===== src/rtl/adjust_controller.sv =====
// ============================================================================
//  Module      : adjust_controller
//  Description : Time-adjust sequencer for the alarm clock. Detects button
//                rising edges, arbitrates simultaneous presses (C>L>R>U>D),
//                runs the RUN/ADJUST state machine and issues field select
//                plus single-cycle increment/decrement pulses. Leaves ADJUST
//                after TIMEOUT_TICKS ticks without activity.
//  Options     : AUTO_REPEAT_EN - when defined, holding U or D alone emits a
//                pulse after HOLD_TICKS ticks and then every REPEAT_TICKS.
//  Revision    : 1.0 - initial release
// ============================================================================
`default_nettype none

module adjust_controller #(
  parameter int HOLD_TICKS    = 500,
  parameter int REPEAT_TICKS  = 100,
  parameter int TIMEOUT_TICKS = 10000,
  parameter int CW            = 16
) (
  input  logic       clk,
  input  logic       rst,
  input  logic       tick,
  input  logic       btn_c,
  input  logic       btn_u,
  input  logic       btn_d,
  input  logic       btn_l,
  input  logic       btn_r,
  output logic       adjust_mode,
  output logic [1:0] sel,
  output logic [3:0] sel_onehot,
  output logic       inc_pulse,
  output logic       dec_pulse
);

  // Tick parameters must fit the counter width and be non-zero.
  if (HOLD_TICKS < 1 || REPEAT_TICKS < 1 || TIMEOUT_TICKS < 1 ||
      HOLD_TICKS > (2**CW - 1) || REPEAT_TICKS > (2**CW - 1) ||
      TIMEOUT_TICKS > (2**CW - 1)) begin : g_param_check
    $error("adjust_controller: tick parameter out of range");
  end

  localparam logic [CW:0] c_timeout = (CW+1)'(TIMEOUT_TICKS);

  typedef enum logic [0:0] {
    ST_RUN    = 1'b0,
    ST_ADJUST = 1'b1
  } state_t;

  state_t        state_q, state_d;
  logic [1:0]    sel_q, sel_d;
  logic [3:0]    onehot_q, onehot_d;
  logic          inc_q, inc_d;
  logic          dec_q, dec_d;
  logic [CW-1:0] tmo_q, tmo_d;
  logic [4:0]    prev_q;           // {c, l, r, u, d}

  logic [4:0]    btn_w;
  logic [4:0]    rise_w;
  logic          acc_c, acc_l, acc_r, acc_u, acc_d, acc_any;
  logic          rep_fire;

  assign btn_w  = {btn_c, btn_l, btn_r, btn_u, btn_d};
  assign rise_w = btn_w & ~prev_q;

  // Fixed-priority arbitration: exactly one rising edge is accepted.
  assign acc_c   = rise_w[4];
  assign acc_l   = rise_w[3] & ~rise_w[4];
  assign acc_r   = rise_w[2] & ~|rise_w[4:3];
  assign acc_u   = rise_w[1] & ~|rise_w[4:2];
  assign acc_d   = rise_w[0] & ~|rise_w[4:1];
  assign acc_any = |rise_w;

`ifdef AUTO_REPEAT_EN
  localparam logic [CW:0] c_hold   = (CW+1)'(HOLD_TICKS);
  localparam logic [CW:0] c_repeat = (CW+1)'(REPEAT_TICKS);

  logic          rep_arm_q, rep_arm_d;     // a U/D hold is being timed
  logic          rep_up_q, rep_up_d;       // 1 = U held, 0 = D held
  logic          rep_phase_q, rep_phase_d; // 0 = waiting HOLD, 1 = repeating
  logic [CW-1:0] hold_q, hold_d;
  logic          rep_only_w;
  logic [CW:0]   rep_term_w;

  // The held button must be the only one high for the hold to keep counting.
  assign rep_only_w = rep_up_q ? (btn_w == 5'b00010) : (btn_w == 5'b00001);
  assign rep_term_w = rep_phase_q ? c_repeat : c_hold;
`endif

  // Next-state, select and pulse decisions.
  always_comb begin
    state_d  = state_q;
    sel_d    = sel_q;
    inc_d    = 1'b0;
    dec_d    = 1'b0;
    tmo_d    = tmo_q;
    rep_fire = 1'b0;
`ifdef AUTO_REPEAT_EN
    rep_arm_d   = rep_arm_q;
    rep_up_d    = rep_up_q;
    rep_phase_d = rep_phase_q;
    hold_d      = hold_q;
    if (rep_arm_q) begin
      if (!rep_only_w) begin
        // Release or another button: drop the hold, even at terminal count.
        rep_arm_d   = 1'b0;
        rep_phase_d = 1'b0;
        hold_d      = '0;
      end else if (tick) begin
        if (({1'b0, hold_q} + (CW+1)'(1)) >= rep_term_w) begin
          rep_fire    = 1'b1;
          rep_phase_d = 1'b1;
          hold_d      = '0;
        end else begin
          hold_d = hold_q + CW'(1);
        end
      end
    end
`endif

    case (state_q)
      ST_RUN: begin
        tmo_d = '0;
        if (acc_c) begin
          state_d = ST_ADJUST;
          sel_d   = 2'd0;
        end
      end
      ST_ADJUST: begin
        if (acc_any) begin
          // An accepted edge beats a coincident timeout.
          tmo_d = '0;
          if (acc_c) begin
            state_d = ST_RUN;
            sel_d   = 2'd0;
          end else if (acc_l) begin
            sel_d = sel_q - 2'd1;
          end else if (acc_r) begin
            sel_d = sel_q + 2'd1;
          end else if (acc_u) begin
            inc_d = 1'b1;
          end else if (acc_d) begin
            dec_d = 1'b1;
          end
`ifdef AUTO_REPEAT_EN
          if (acc_u || acc_d) begin
            rep_arm_d   = 1'b1;
            rep_up_d    = acc_u;
            rep_phase_d = 1'b0;
            hold_d      = '0;
          end
`endif
        end else if (rep_fire) begin
          tmo_d = '0;
`ifdef AUTO_REPEAT_EN
          inc_d = rep_up_q;
          dec_d = ~rep_up_q;
`endif
        end else if (tick) begin
          if (({1'b0, tmo_q} + (CW+1)'(1)) >= c_timeout) begin
            state_d = ST_RUN;
            sel_d   = 2'd0;
            tmo_d   = '0;
          end else begin
            tmo_d = tmo_q + CW'(1);
          end
        end
      end
      default: begin
        state_d = ST_RUN;
        sel_d   = 2'd0;
        tmo_d   = '0;
      end
    endcase

`ifdef AUTO_REPEAT_EN
    if (state_d == ST_RUN) begin
      rep_arm_d   = 1'b0;
      rep_phase_d = 1'b0;
      hold_d      = '0;
    end
`endif

    onehot_d = (state_d == ST_ADJUST) ? (4'b0001 << sel_d) : 4'b0000;
  end

  // State and output registers; reset captures button levels as history.
  always_ff @(posedge clk) begin
    if (rst) begin
      state_q  <= ST_RUN;
      sel_q    <= 2'd0;
      onehot_q <= 4'b0000;
      inc_q    <= 1'b0;
      dec_q    <= 1'b0;
      tmo_q    <= '0;
      prev_q   <= btn_w;
    end else begin
      state_q  <= state_d;
      sel_q    <= sel_d;
      onehot_q <= onehot_d;
      inc_q    <= inc_d;
      dec_q    <= dec_d;
      tmo_q    <= tmo_d;
      prev_q   <= btn_w;
    end
  end

`ifdef AUTO_REPEAT_EN
  // Hold/repeat timing registers.
  always_ff @(posedge clk) begin
    if (rst) begin
      rep_arm_q   <= 1'b0;
      rep_up_q    <= 1'b0;
      rep_phase_q <= 1'b0;
      hold_q      <= '0;
    end else begin
      rep_arm_q   <= rep_arm_d;
      rep_up_q    <= rep_up_d;
      rep_phase_q <= rep_phase_d;
      hold_q      <= hold_d;
    end
  end
`endif

  assign adjust_mode = (state_q == ST_ADJUST);
  assign sel         = sel_q;
  assign sel_onehot  = onehot_q;
  assign inc_pulse   = inc_q;
  assign dec_pulse   = dec_q;

endmodule

`default_nettype wire


===== config.mk =====
export PLATFORM = ihp-sg13g2
export DESIGN_NAME = adjust_controller
export DESIGN_NICKNAME = d
export VERILOG_FILES = /design/src/rtl/adjust_controller.sv
export SDC_FILE = /design/constraint.sdc
export NUM_CORES = 1
export LEC_CHECK = 0
export BUFFER_PORTS_ARGS = -buffer_cell sg13g2_buf_4
export CORE_MARGIN = 20
export CORE_UTILIZATION = 58
export DETAILED_ROUTE_END_ITERATION = 6
export GPL_TIMING_DRIVEN = 0
export PLACE_DENSITY_LB_ADDON = 0.15
export SKIP_CTS_REPAIR_TIMING = 1
export SLEW_MARGIN = 25
export SYNTH_ARGS = -nofsm -noshare
export SYNTH_HDL_FRONTEND = slang
export SYNTH_SLANG_ARGS = --single-unit

===== constraint.sdc =====
create_clock -name clk -period 1.5 [get_ports clk]
set_input_delay 0 -clock clk [delete_from_list [all_inputs] [get_ports clk]]
set_output_delay 0 -clock clk [all_outputs]
set_load 0.1 [all_outputs]

# Word-level counts from Yosys, hierarchy flattened
# Cells that the tools add are included.
dict set report word_totals {
  reg_bits 30
  in_bits 8
  out_inout_bits 9
  elab_cells 54
}
dict set report classes {
  add_sub_neg 4
  magnitude_cmp 1
  eq_ne 1
  n_shift 1
  n_mux 20
  bitwise_logic 10
  reduce_logical 10
}
# cell n
set ops {}
lappend ops {{$mux W16} 3}
lappend ops {{$pmux W16 S2} 1}
lappend ops {{$add A16 B1 Y17 const B} 1}
lappend ops {{$ge A17 B14 Y1 const B} 1}
lappend ops {{$add A16 B1 Y16 const B} 1}
lappend ops {{$mux W2} 7}
lappend ops {{$mux W1} 7}
lappend ops {{$reduce_or A7 Y1} 1}
lappend ops {{$reduce_or A6 Y1} 1}
lappend ops {{$and A5 B5 Y5} 1}
lappend ops {{$not A5 Y5} 1}
lappend ops {{$reduce_or A5 Y1} 1}
lappend ops {{$and A1 B1 Y1} 4}
lappend ops {{$not A1 Y1} 4}
lappend ops {{$pmux W2 S2} 1}
lappend ops {{$reduce_or A2 Y1} 2}
lappend ops {{$reduce_or A4 Y1} 1}
lappend ops {{$shl A1 B2 Y4 const A} 1}
lappend ops {{$logic_not A1 Y1} 3}
lappend ops {{$ne A3 B2 Y1 const B} 1}
lappend ops {{$reduce_or A3 Y1} 1}
lappend ops {{$add A2 B1 Y2 const B} 1}
lappend ops {{$pmux W1 S2} 1}
lappend ops {{$sub A2 B1 Y2 const B} 1}

# Longest topological paths before layout
# Gate-level depths: netlist of the first run.
dict set report logic_depth {
  word_depth 11
  mapped_depth 7
  mapped_depth_nobuf 5
}

# Worst setup path before layout of the first run
# No wires, ideal clock.
dict set report synth_timing {
  path_type {reg2reg}
  start {register state_q (netlist: adjust_mode)}
  end {register onehot_q[2] (netlist: sel_onehot[2])}
  setup_time_ns 0.139
  arrival_time_ns 1.206
  t_required_ns 1.361
  slack_ns 0.155
  stages_incl_launch_ff 7
  path_buffers 1
  period_less_slack_ns 1.345
  path_cell_list {dfrbpq_1 -> inv_1 -> nor3_1 -> and2_1 -> buf_1 -> nand2_1 -> a221oi_1}
}
dict set report synth_via {
  elab_chain_len 4
  elab_cells_between_ends 6
  classes_between {shift (1); mux (2); bitwise (2); reduce/logical (1)}
}
# element line
set synth_lines {}
lappend synth_lines {{start, declared} 49} ;# state_t state_q, state_d;
lappend synth_lines {{start signal, assigned} 197} ;# state_q <= state_d;
lappend synth_lines {{$not A1 Y1 (no line)} --}
lappend synth_lines {{$pmux W1 S2} 120} ;# case (state_q)
lappend synth_lines {{$not A1 Y1 (no line)} --}
lappend synth_lines {{$reduce_or A2 Y1 (no line)} --}
lappend synth_lines {{end signal, assigned} 199} ;# onehot_q <= onehot_d;
lappend synth_lines {{end, declared} 51} ;# logic [3:0] onehot_q, onehot_d;
# Parallel ways exist; a longest one is shown, timed or not.
# A chain may end at the register's enable or synchronous reset.

# Worst setup path after layout of the first run
dict set report layout_timing {
  start {input port btn_c}
  end {register tmo_q[12]}
}
dict set report layout_via {
  elab_chain_len 4
  elab_cells_between_ends 5
  classes_between {eq/ne (1); mux (2); bitwise (1); reduce/logical (1)}
}
# element line
set layout_lines {}
lappend layout_lines {{start, declared} 23} ;# input logic btn_c,
lappend layout_lines {{$and A5 B5 Y5 *} 63} ;# assign rise_w = btn_w & ~prev_q;
lappend layout_lines {{$reduce_or A5 Y1 *} 71} ;# assign acc_any = |rise_w;
lappend layout_lines {{$mux W16} 129} ;# if (acc_any) begin
lappend layout_lines {{$pmux W16 S2} 120}
lappend layout_lines {{end signal, assigned} 202} ;# tmo_q <= tmo_d;
lappend layout_lines {{end, declared} 54} ;# logic [CW-1:0] tmo_q, tmo_d;
# Mark *: on every way between the ends. The rest lies on a longest branch, timed or not.

==> key figures, run 1 <==
Clock network
  – CTS Buf Count: 5
  – Clock transition at path regs: 0.04 ns
  – CTS tree: built
  – H-tree levels: 2
  – Clk root buf: buf_4
  – Clock Sinks: 28
  – Clock Latency Late Sink: 0.19 ns
  – Max clock buf depth: 2

Finish
  – Nets: 256
  – Synthesis-to-finish area growth: 22.8%
  – Final Util: 78.3%
  – Share of cells above drive strength 1: 10.6%
  – Combined area of the multi-input logic cells: 1400 um2
  – Final Cell Area: 3500 um2
  – Antenna cells: 0
  – Commonest cells after routing, fill and taps aside: 28 x dfrbpq_1, 28 x tiehi, 20 x buf_4, 19 x nand2_1, 19 x a21oi_1
  – FF/Latch Area: 1370 um2
  – # fillers: 201

Worst setup path
  – Critical path type: in -> reg
  – Critical Path End Type: flip-flop
  – Register-to-register path setup slack: 0.14 ns
  – Critical Path Start: btn_c
  – Worst Setup EP: tmo_q[12]$_SDFFE_PP0P_
  – R2r worst-path depth: 8
  – Critical path data required time: 1.56 ns
  – Critical path data arrival time: 1.44 ns
  – Beginning of the worst register-to-register path: tmo_q[11]$_SDFFE_PP0P_
  – R2R Path End: tmo_q[10]$_SDFFE_PP0P_
  – Top fanout value on the critical path: 8
  – CP Launch Type: input port

Timing
  – Final min period: 1.37 ns
  – Final period util: 91.6%
  – Fin Setup TNS: 0 ns
  – Least-Margin Pin Slew: 0.345 ns
  – Worst Skew: 0.00190 ns
  – Pins over their fanout limit: 0
  – Hold Vio Cnt, Final: 0
  – Unrepaired setup endpoints after global routing: false
  – Setup ws final: 0.126 ns
  – Pins Over Slew Limit: 0
  – Peak Freq: 728 MHz
  – Setup Viol. Count Final: 0
  – Slew HR: 86.3%

Route
  – Via-to-Cell Ratio: 6.31
  – WL Metal3: 2190 um
  – Metal2 wire length: 2700 um
  – 1st-iter DRT viols: 126
  – Remaining DRCs: 0
  – Antenna-violating nets left: 0
  – Metal4 wire len: 371 um
  – Wirelength per Cell: 21.5 um
  – Pre-Repair DR Iteration Count: 5
  – Via Count: 1552
  – Post-Route WL: 5280 um

Floorplanning
  – Die width: 110 um
  – Die span in y: 110 um
  – Die Area: 12100 um2
  – Row Count: 17
  – Initial Utilization: 63.8%
  – # IOs: 17
  – Core Region: 4470 um2
  – Well Taps: 0

GRT
  – Pin count of the biggest net entering global routing: 9
  – Grt total ovfl: 0
  – Total Routing Usage GR: 6.27%
  – Vias in the first global route: 1440
  – First-pass GRT wire length: 8630 um
  – Initial antenna violation count: 0

Synth
  – Largest area contributor in the netlist: dfrbpq_1
  – Yosys cell types: 28
  – Post-synth top area share: 48.1%
  – Ys Warns: 1
  – Synthesized flop and latch total: 28
  – Cells after Synth: 184
  – Synth Area per Inst: 15.5 um2
  – Synth top area cells: dfrbpq_1 48%, a21oi_1 6.0%, nand2_1 4.8%
  – Sequential area share after synthesis: 48.1%
  – Post-Synthesis Cell Area: 2850 um2

Power and ir drop
  – P_leak: 0.0780 uW
  – Peak supply drop: 6.69 mV
  – Cell Pwr Density: 400 nW/um2
  – Total power: 1400 uW

Place
  – Pre-CTS setup slack: 0.0949 ns
  – DP Wirelength: 4200 um
  – IO Port Bufs: 15
  – Post-DP Area: 3320 um2
  – Routability cong.: 0.474

Flow run
  – Max-cap violations: 0

Run status
  – Outcome: completed

Min path
  – HP Class: in -> reg
## cells in the mapped netlist
master,instances
buf_2,2
nand3_1,13
nor4_1,5
xnor2_1,1
or2_1,1
nor2_1,10
a221oi_1,5
nor3_2,2
inv_1,6
dfrbpq_1,28
or4_1,1
and3_1,3
tiehi,1
or3_1,1
o21ai_1,10
a21oi_2,1
nand2_1,19
nor2b_1,6
a22oi_1,4
a21oi_1,19
and4_1,2
buf_1,4
and2_1,5
nand4_1,7
nand3b_1,7
nor4_2,1
nor3_1,10
nand2b_1,10
## critical path, stage by stage
cell	delay (ns)
dlygate4sd3_1	0.37
buf_4	0.08
nand2b_1	0.04
buf_2	0.08
buf_1	0.15
and3_1	0.19
nand3_1	0.13
buf_1	0.13
buf_1	0.16
a21oi_1	0.10
## through the flow
| stage | cells | hold slack, ns |
|---|---|---|
| 2_1_floorplan | 211 | 0.0322 |
| 3_3_place_gp | 226 | 0.0961 |
| 3_5_place_dp | 233 | 0.0969 |
| 4_1_cts | 238 | -0.114 |
| 5_1_grt | 246 | 0.109 |
| 6_report | 246 | 0.101 |
## report_power, final
group          total, uW  switching (uW)  internal (uW)
clock                263             139            123
combinational        116            72.2           43.3
sequential          1020            5.89           1020
## routing by layer
metal / vias up / share of wire, % / global-route usage, %
Metal1: 795 / - / -
Metal2: 656 / 51 / 17.3
Metal3: 99 / 42 / 8.83
Metal4: 2 / 7.0 / 0.0786
Metal5: - / 0.19 / 0
## kinds of logic (layout without fill, tap and decap cells)
| logic type | Yosys count | in the layout | synth area share [%] |
|---|---|---|---|
| buffers and inverters | 12 | 47 | 2.80 |
| AO/OA/AOI/OAI | 39 | 39 | 13.8 |
| AND/OR/NAND/NOR | 103 | 103 | 34.6 |
| XOR/XNOR | 1 | 1 | 0.509 |
| other | 1 | 28 | 0.254 |
| flip-flops | 28 | 28 | 48.1 |
## how the worst min path moves through the flow
stage | start | to | slack, ns | cells after the start
detailed placement | btn_d | prev_q[0]$_DFF_P_ | 0.1 | 1
global route | tick | tmo_q[9]$_SDFFE_PP0P_ | 0.11 | 4
finish | tick | tmo_q[9]$_SDFFE_PP0P_ | 0.10 | 4
CTS | btn_d | prev_q[0]$_DFF_P_ | -0.11 | 1
floorplan | btn_d | prev_q[0]$_DFF_P_ | 0.03 | 0
global placement | btn_d | prev_q[0]$_DFF_P_ | 0.1 | 1
## area by class of cell
type / count / share of cell area, %
Buffer: 6 / 1.35
Clock buffer: 5 / 2.07
Inverter: 6 / 0.932
Multi-Input combinational cell: 143 / 39.8
Sequential cell: 28 / 39.2
Tie cell: 28 / 5.80
Timing Repair Buffer: 30 / 10.9
## sequential cells by signal (all words and copies together), names as in the netlist
signal / cells
tmo_q: 14
dec_pulse: 1
inc_pulse: 1
adjust_mode: 1
prev_q: 5
sel: 2
sel_onehot: 4
(Power assumes the default switching activity.)
==> run 2, diff against run 1 <==
CTS_CLUSTER_SIZE = 5   (was default)
PLACE_DENSITY_LB_ADDON = 0.08   (was 0.15)
==> key figures, run 2 (synthesis results as in run 1) <==
Route
  – Pre-Repair DR Iteration Count: 4
  – Post-Route WL: 5240 um
  – Antenna-violating nets left: 0
  – 1st-iter DRT viols: 123
  – Metal4 wire len: 337 um
  – WL Metal3: 2300 um
  – Remaining DRCs: 0
  – Via-to-Cell Ratio: 6.42
  – Via Count: 1574
  – Wirelength per Cell: 21.4 um
  – Metal2 wire length: 2610 um

Worst setup path
  – Beginning of the worst register-to-register path: tmo_q[12]$_SDFFE_PP0P_
  – CP Launch Type: flip-flop
  – Critical path type: reg -> reg
  – Register-to-register path setup slack: 0.10 ns
  – Max incr delay on CP: 0.21 ns
  – Top fanout value on the critical path: 8
  – Critical path data required time: 1.56 ns
  – Crit path top cell by count: buf_1
  – Critical path data arrival time: 1.46 ns
  – Crit path buf inv count: 3
  – Crit path depth: 8
  – Crit-path cells: or2_1 > and2_1 > buf_2 > buf_1 > nor3_2 > buf_1 > nand3b_1 > a21oi_1
  – Critical Path End Type: flip-flop
  – R2R Path End: tmo_q[3]$_SDFFE_PP0P_
  – R2r worst-path depth: 8
  – Worst path slowest cell: dfrbpq_1
  – Worst path top cell family by delay: simple AND/OR/NAND/NOR gates

Timing
  – Fin Setup TNS: 0 ns
  – Final period util: 93.2%
  – Pins Over Slew Limit: 0
  – Peak Freq: 715 MHz
  – Final min period: 1.40 ns
  – Slew HR: 87.8%
  – Hold Vio Cnt, Final: 0
  – Worst Skew: 0.00322 ns
  – Pins over their fanout limit: 0
  – Unrepaired setup endpoints after global routing: false
  – Setup Viol. Count Final: 0
  – Least-Margin Pin Slew: 0.305 ns

Finish
  – # fillers: 186
  – Most flops, register: tmo_q
  – Commonest cells after routing, fill and taps aside: 28 x dfrbpq_1, 28 x tiehi, 20 x buf_4, 19 x nand2_1, 19 x a21oi_1
  – Antenna cells: 0
  – Nets: 255
  – Cell Count, Final, Fillers Out: 245
  – Share of cells above drive strength 1: 10.6%
  – Combined area of the multi-input logic cells: 1400 um2
  – Synthesis-to-finish area growth: 22.5%
  – FF/Latch Area: 1370 um2
  – Number of flip-flops in the largest register: 14

Floorplanning
  – Core Region: 4470 um2
  – Die width: 110 um
  – Row Count: 17
  – Initial Utilization: 63.8%
  – Die Area: 12100 um2
  – Well Taps: 0
  – # IOs: 17
  – Die span in y: 110 um

GRT
  – First-pass GRT wire length: 8340 um
  – Initial antenna violation count: 0
  – Total Routing Usage GR: 5.92%
  – Pin count of the biggest net entering global routing: 9
  – Vias in the first global route: 1458
  – Grt total ovfl: 0

Run status
  – Outcome: completed

Flow run
  – Max-cap violations: 0

Clock network
  – CTS Buf Count: 5
  – Clock Sinks: 28
  – CTS tree: built
  – H-tree levels: 2
  – Max clock buf depth: 2
  – Clk root buf: buf_4
  – Clock Latency Late Sink: 0.19 ns
  – Clock transition at path regs: 0.05 ns

Place
  – Routability cong.: 0.474
  – DP Wirelength: 4070 um
  – IO Port Bufs: 15
  – Inst Count DP: 233

Min path
  – WHS Path Cells: 4
  – Hold_sp: tick
  – WHS Endpoint: tmo_q[9]$_SDFFE_PP0P_
  – HP Class: in -> reg

Power and ir drop
  – P_leak: 0.0815 uW
  – Peak supply drop: 3.70 mV
  – Cell Pwr Density: 401 nW/um2
[run 2: cell types whose count changed in the layout (fill, tap and decap cells not counted), sizes merged]
cell  change
buf       -1
[run 2: worst register-to-register path: stages, from the launching register on]
cell and delay [ns]:
dfrbpq_1 0.21, or2_1 0.16, and2_1 0.09, buf_2 0.07, buf_1 0.15, nor3_2 0.11
buf_1 0.21, nand3b_1 0.14, a21oi_1 0.12
[run 2: how the worst max path moves through the flow]
| stage | start | end | slack [ns] |
|---|---|---|---|
| 5_1_grt | tmo_q[0]$_SDFFE_PP0P_ | tmo_q[13]$_SDFFE_PP0P_ | 0.007 |
| 6_report | tmo_q[12]$_SDFFE_PP0P_ | tmo_q[3]$_SDFFE_PP0P_ | 0.10 |
| 2_1_floorplan | adjust_mode$_SDFF_PP0_ | sel_onehot[2]$_SDFF_PP0_ | 0.16 |
| 3_3_place_gp | tmo_q[6]$_SDFFE_PP0P_ | tmo_q[10]$_SDFFE_PP0P_ | 0.23 |
| 3_5_place_dp | prev_q[4]$_DFF_P_ | tmo_q[7]$_SDFFE_PP0P_ | 0.06 |
| 4_1_cts | prev_q[4]$_DFF_P_ | tmo_q[7]$_SDFFE_PP0P_ | 0.04 |
[run 2: per-stage QoR]
step / area (um2) / worst slack [ns] / power (uW) / hold WS [ns] / utilization [%]
finish: 3500 / 0.102 / 1400 / 0.110 / 78.2
global route: 3500 / 0.00707 / 1440 / 0.109 / 78.2
CTS: 3390 / 0.0440 / 1400 / -0.108 / 75.8
detailed placement: 3320 / 0.0565 / 1140 / 0.0964 / 74.2
global placement: 3270 / 0.230 / 1130 / 0.0962 / 73.1
floorplan: 3050 / 0.155 / 1110 / 0.0322 / -
[run 2: where the power goes]
part	total, uW	switching, uW	internal, uW
Combinational	117	73.7	43.2
Clock	262	139	123
Sequential	1020	6.15	1020
Total	1400	219	1180
[run 2: layer usage]
| layer | track usage (%) | vias to the layer above | share of wire (%) |
|---|---|---|---|
| Metal5 | 0 | - | 0 |
| Metal3 | 9.09 | 88 | 44 |
| Metal1 | - | 788 | - |
| Metal2 | 15.4 | 698 | 50 |
| Metal4 | 0 | 0 | 6.4 |
[run 2: area by class of cell]
cell class	instances	share of cell area, %
flip-flops and latches	28	39.2
repair buffers	29	10.7
plain buffers	6	1.35
inverters	6	0.934
tie cells	28	5.81
multi-input cells	143	39.9
clock buffers	5	2.08
==> run 3, diff against run 2 <==
--- a/config.mk
+++ b/config.mk
@@ -8,4 +8,6 @@
 export BUFFER_PORTS_ARGS = -buffer_cell sg13g2_buf_4
+export CELL_PAD_IN_SITES_DETAIL_PLACEMENT = 2
+export CELL_PAD_IN_SITES_GLOBAL_PLACEMENT = 2
 export CORE_MARGIN = 20
-export CORE_UTILIZATION = 58
+export CORE_UTILIZATION = 38
 export CTS_CLUSTER_SIZE = 5
==> constraint.sdc (replaced) <==
create_clock -name clk -period 1.5 [get_ports clk]
set_input_delay 0.075 -clock clk [delete_from_list [all_inputs] [get_ports clk]]
set_output_delay 0.075 -clock clk [all_outputs]
set_load 0.1 [all_outputs]
==> key figures, run 3 (synthesis results as in run 1) <==
GRT
  – Initial antenna violation count: 0
  – Pin count of the biggest net entering global routing: 9
  – Vias in the first global route: 1641
  – Grt total ovfl: 0
  – First-pass GRT wire length: 10500 um
  – Total Routing Usage GR: 5.93%

Floorplanning
  – Initial Utilization: 39.7%
  – Well Taps: 0
  – Core Region: 7190 um2
  – # IOs: 17
  – Row Count: 22
  – Die Area: 16000 um2
  – Die width: 127 um
  – Die span in y: 127 um

Clock network
  – CTS tree: built
  – Clock Sinks: 28
  – Max clock buf depth: 2
  – Clock transition at path regs: 0.05 ns
  – Clk root buf: buf_4
  – CTS Buf Count: 5
  – Clock Latency Late Sink: 0.20 ns
  – H-tree levels: 2

Timing
  – Slew HR: 87.9%
  – Unrepaired setup endpoints after global routing: false
  – Final min period: 1.39 ns
  – Peak Freq: 722 MHz
  – Worst Skew: 0.00656 ns
  – Hold Vio Cnt, Final: 0
  – Pins Over Slew Limit: 0
  – Setup Viol. Count Final: 0
  – Final period util: 92.4%
  – Least-Margin Pin Slew: 0.303 ns
  – Pins over their fanout limit: 0

Route
  – WL Metal3: 2910 um
  – Via Count: 1568
  – Via-to-Cell Ratio: 6.37
  – Remaining DRCs: 0
  – Wirelength per Cell: 28.3 um
  – Pre-Repair DR Iteration Count: 4
  – Post-Route WL: 6960 um
  – Antenna-violating nets left: 0
  – 1st-iter DRT viols: 88
  – Metal4 wire len: 112 um
  – Metal2 wire length: 3940 um

Worst setup path
  – Worst path slowest cell: dfrbpq_1
  – CP Launch Type: flip-flop
  – Crit path top cell by count: buf_2
  – Crit-path cells: or2_1 > and2_1 > buf_2 > buf_1 > nor3_2 > buf_2 > nand4_1 > a21oi_1
  – Critical path data arrival time: 1.46 ns
  – Critical path type: reg -> reg
  – Top fanout value on the critical path: 8
  – Critical Path End Type: flip-flop
  – Max incr delay on CP: 0.22 ns
  – Critical path data required time: 1.58 ns

Place
  – Post-DP Area: 3320 um2
  – Routability cong.: 0.483
  – DP Wirelength: 5240 um
  – IO Port Bufs: 15

Finish
  – Antenna cells: 0
  – # fillers: 484
  – Commonest cells after routing, fill and taps aside: 28 x dfrbpq_1, 28 x tiehi, 20 x buf_4, 19 x nand2_1, 19 x a21oi_1
  – Number of flip-flops in the largest register: 14
  – Synthesis-to-finish area growth: 22.9%
  – Final Cell Area: 3510 um2
  – Share of cells above drive strength 1: 11.8%
  – Nets: 256
  – Most flops, register: tmo_q

Power and ir drop
  – Total power: 1430 uW
  – Cell Pwr Density: 409 nW/um2
  – P_leak: 0.236 uW
  – Peak supply drop: 7.23 mV

Min path
  – HP Class: in -> reg

Flow run
  – Max-cap violations: 0

Run status
  – Outcome: completed
## run 3: area by class of cell
type | instances | area (um2) | share of cell area, %
Buffer | 6 | 47.2 | 1.34
Inverter | 6 | 32.7 | 0.931
Clock buffer | 5 | 72.6 | 2.07
Tie cell | 28 | 203 | 5.79
Multi-Input combinational cell | 143 | 1410 | 40.1
Timing Repair Buffer | 30 | 376 | 10.7
Sequential cell | 28 | 1370 | 39.1
## run 3: through the flow
step | instances | setup TNS [ns] | util (%) | hold WS [ns] | setup WS, ns
after floorplan | 211 | 0 | - | 0.107 | 0.155
after global placement | 226 | 0 | 45.5 | 0.171 | 0.157
after detailed placement | 233 | -0.000751 | 46.2 | 0.172 | -0.000751
after CTS | 238 | -0.116 | 47.2 | -0.0456 | -0.0268
after global routing | 246 | 0 | 48.8 | 0.0122 | 0.00584
final | 246 | 0 | 48.8 | 0.0216 | 0.115
## run 3: worst max-delay path, delay by kind of cell, from the launching register on
family	cells	cell delay (ns)
buffers and inverters	3	0.41
AND/OR/NAND/NOR	4	0.54
AO/OA/AOI/OAI	1	0.09
flip-flops	1	0.22
## run 3: per-layer routing
| layer | global-route usage [%] | share of wire, % |
|---|---|---|
| Metal4 | 0.119 | 1.6 |
| Metal3 | 8.95 | 42 |
| Metal2 | 15.5 | 57 |
| Metal5 | 0 | 0 |
## run 3: path summary, 6_finish.rpt
path | from | to | slack (ns) | depth (start not counted)
worst min register to register | tmo_q[11]$_SDFFE_PP0P_ | tmo_q[11]$_SDFFE_PP0P_ | 0.34 | 2
worst max-delay path | tmo_q[12]$_SDFFE_PP0P_ | tmo_q[7]$_SDFFE_PP0P_ | 0.11 | 8
worst max register to register | tmo_q[12]$_SDFFE_PP0P_ | tmo_q[7]$_SDFFE_PP0P_ | 0.11 | 8
worst min-delay path | rst | sel[0]$_SDFF_PP0_ | 0.02 | 2
## run 3: power breakdown
| group | total (uW) | internal [uW] | switching, uW |
|---|---|---|---|
| clock | 292 | 124 | 168 |
| sequential | 1020 | 1020 | 6.45 |
| combinational | 121 | 42.5 | 78.4 |
| total | 1430 | 1180 | 252 |
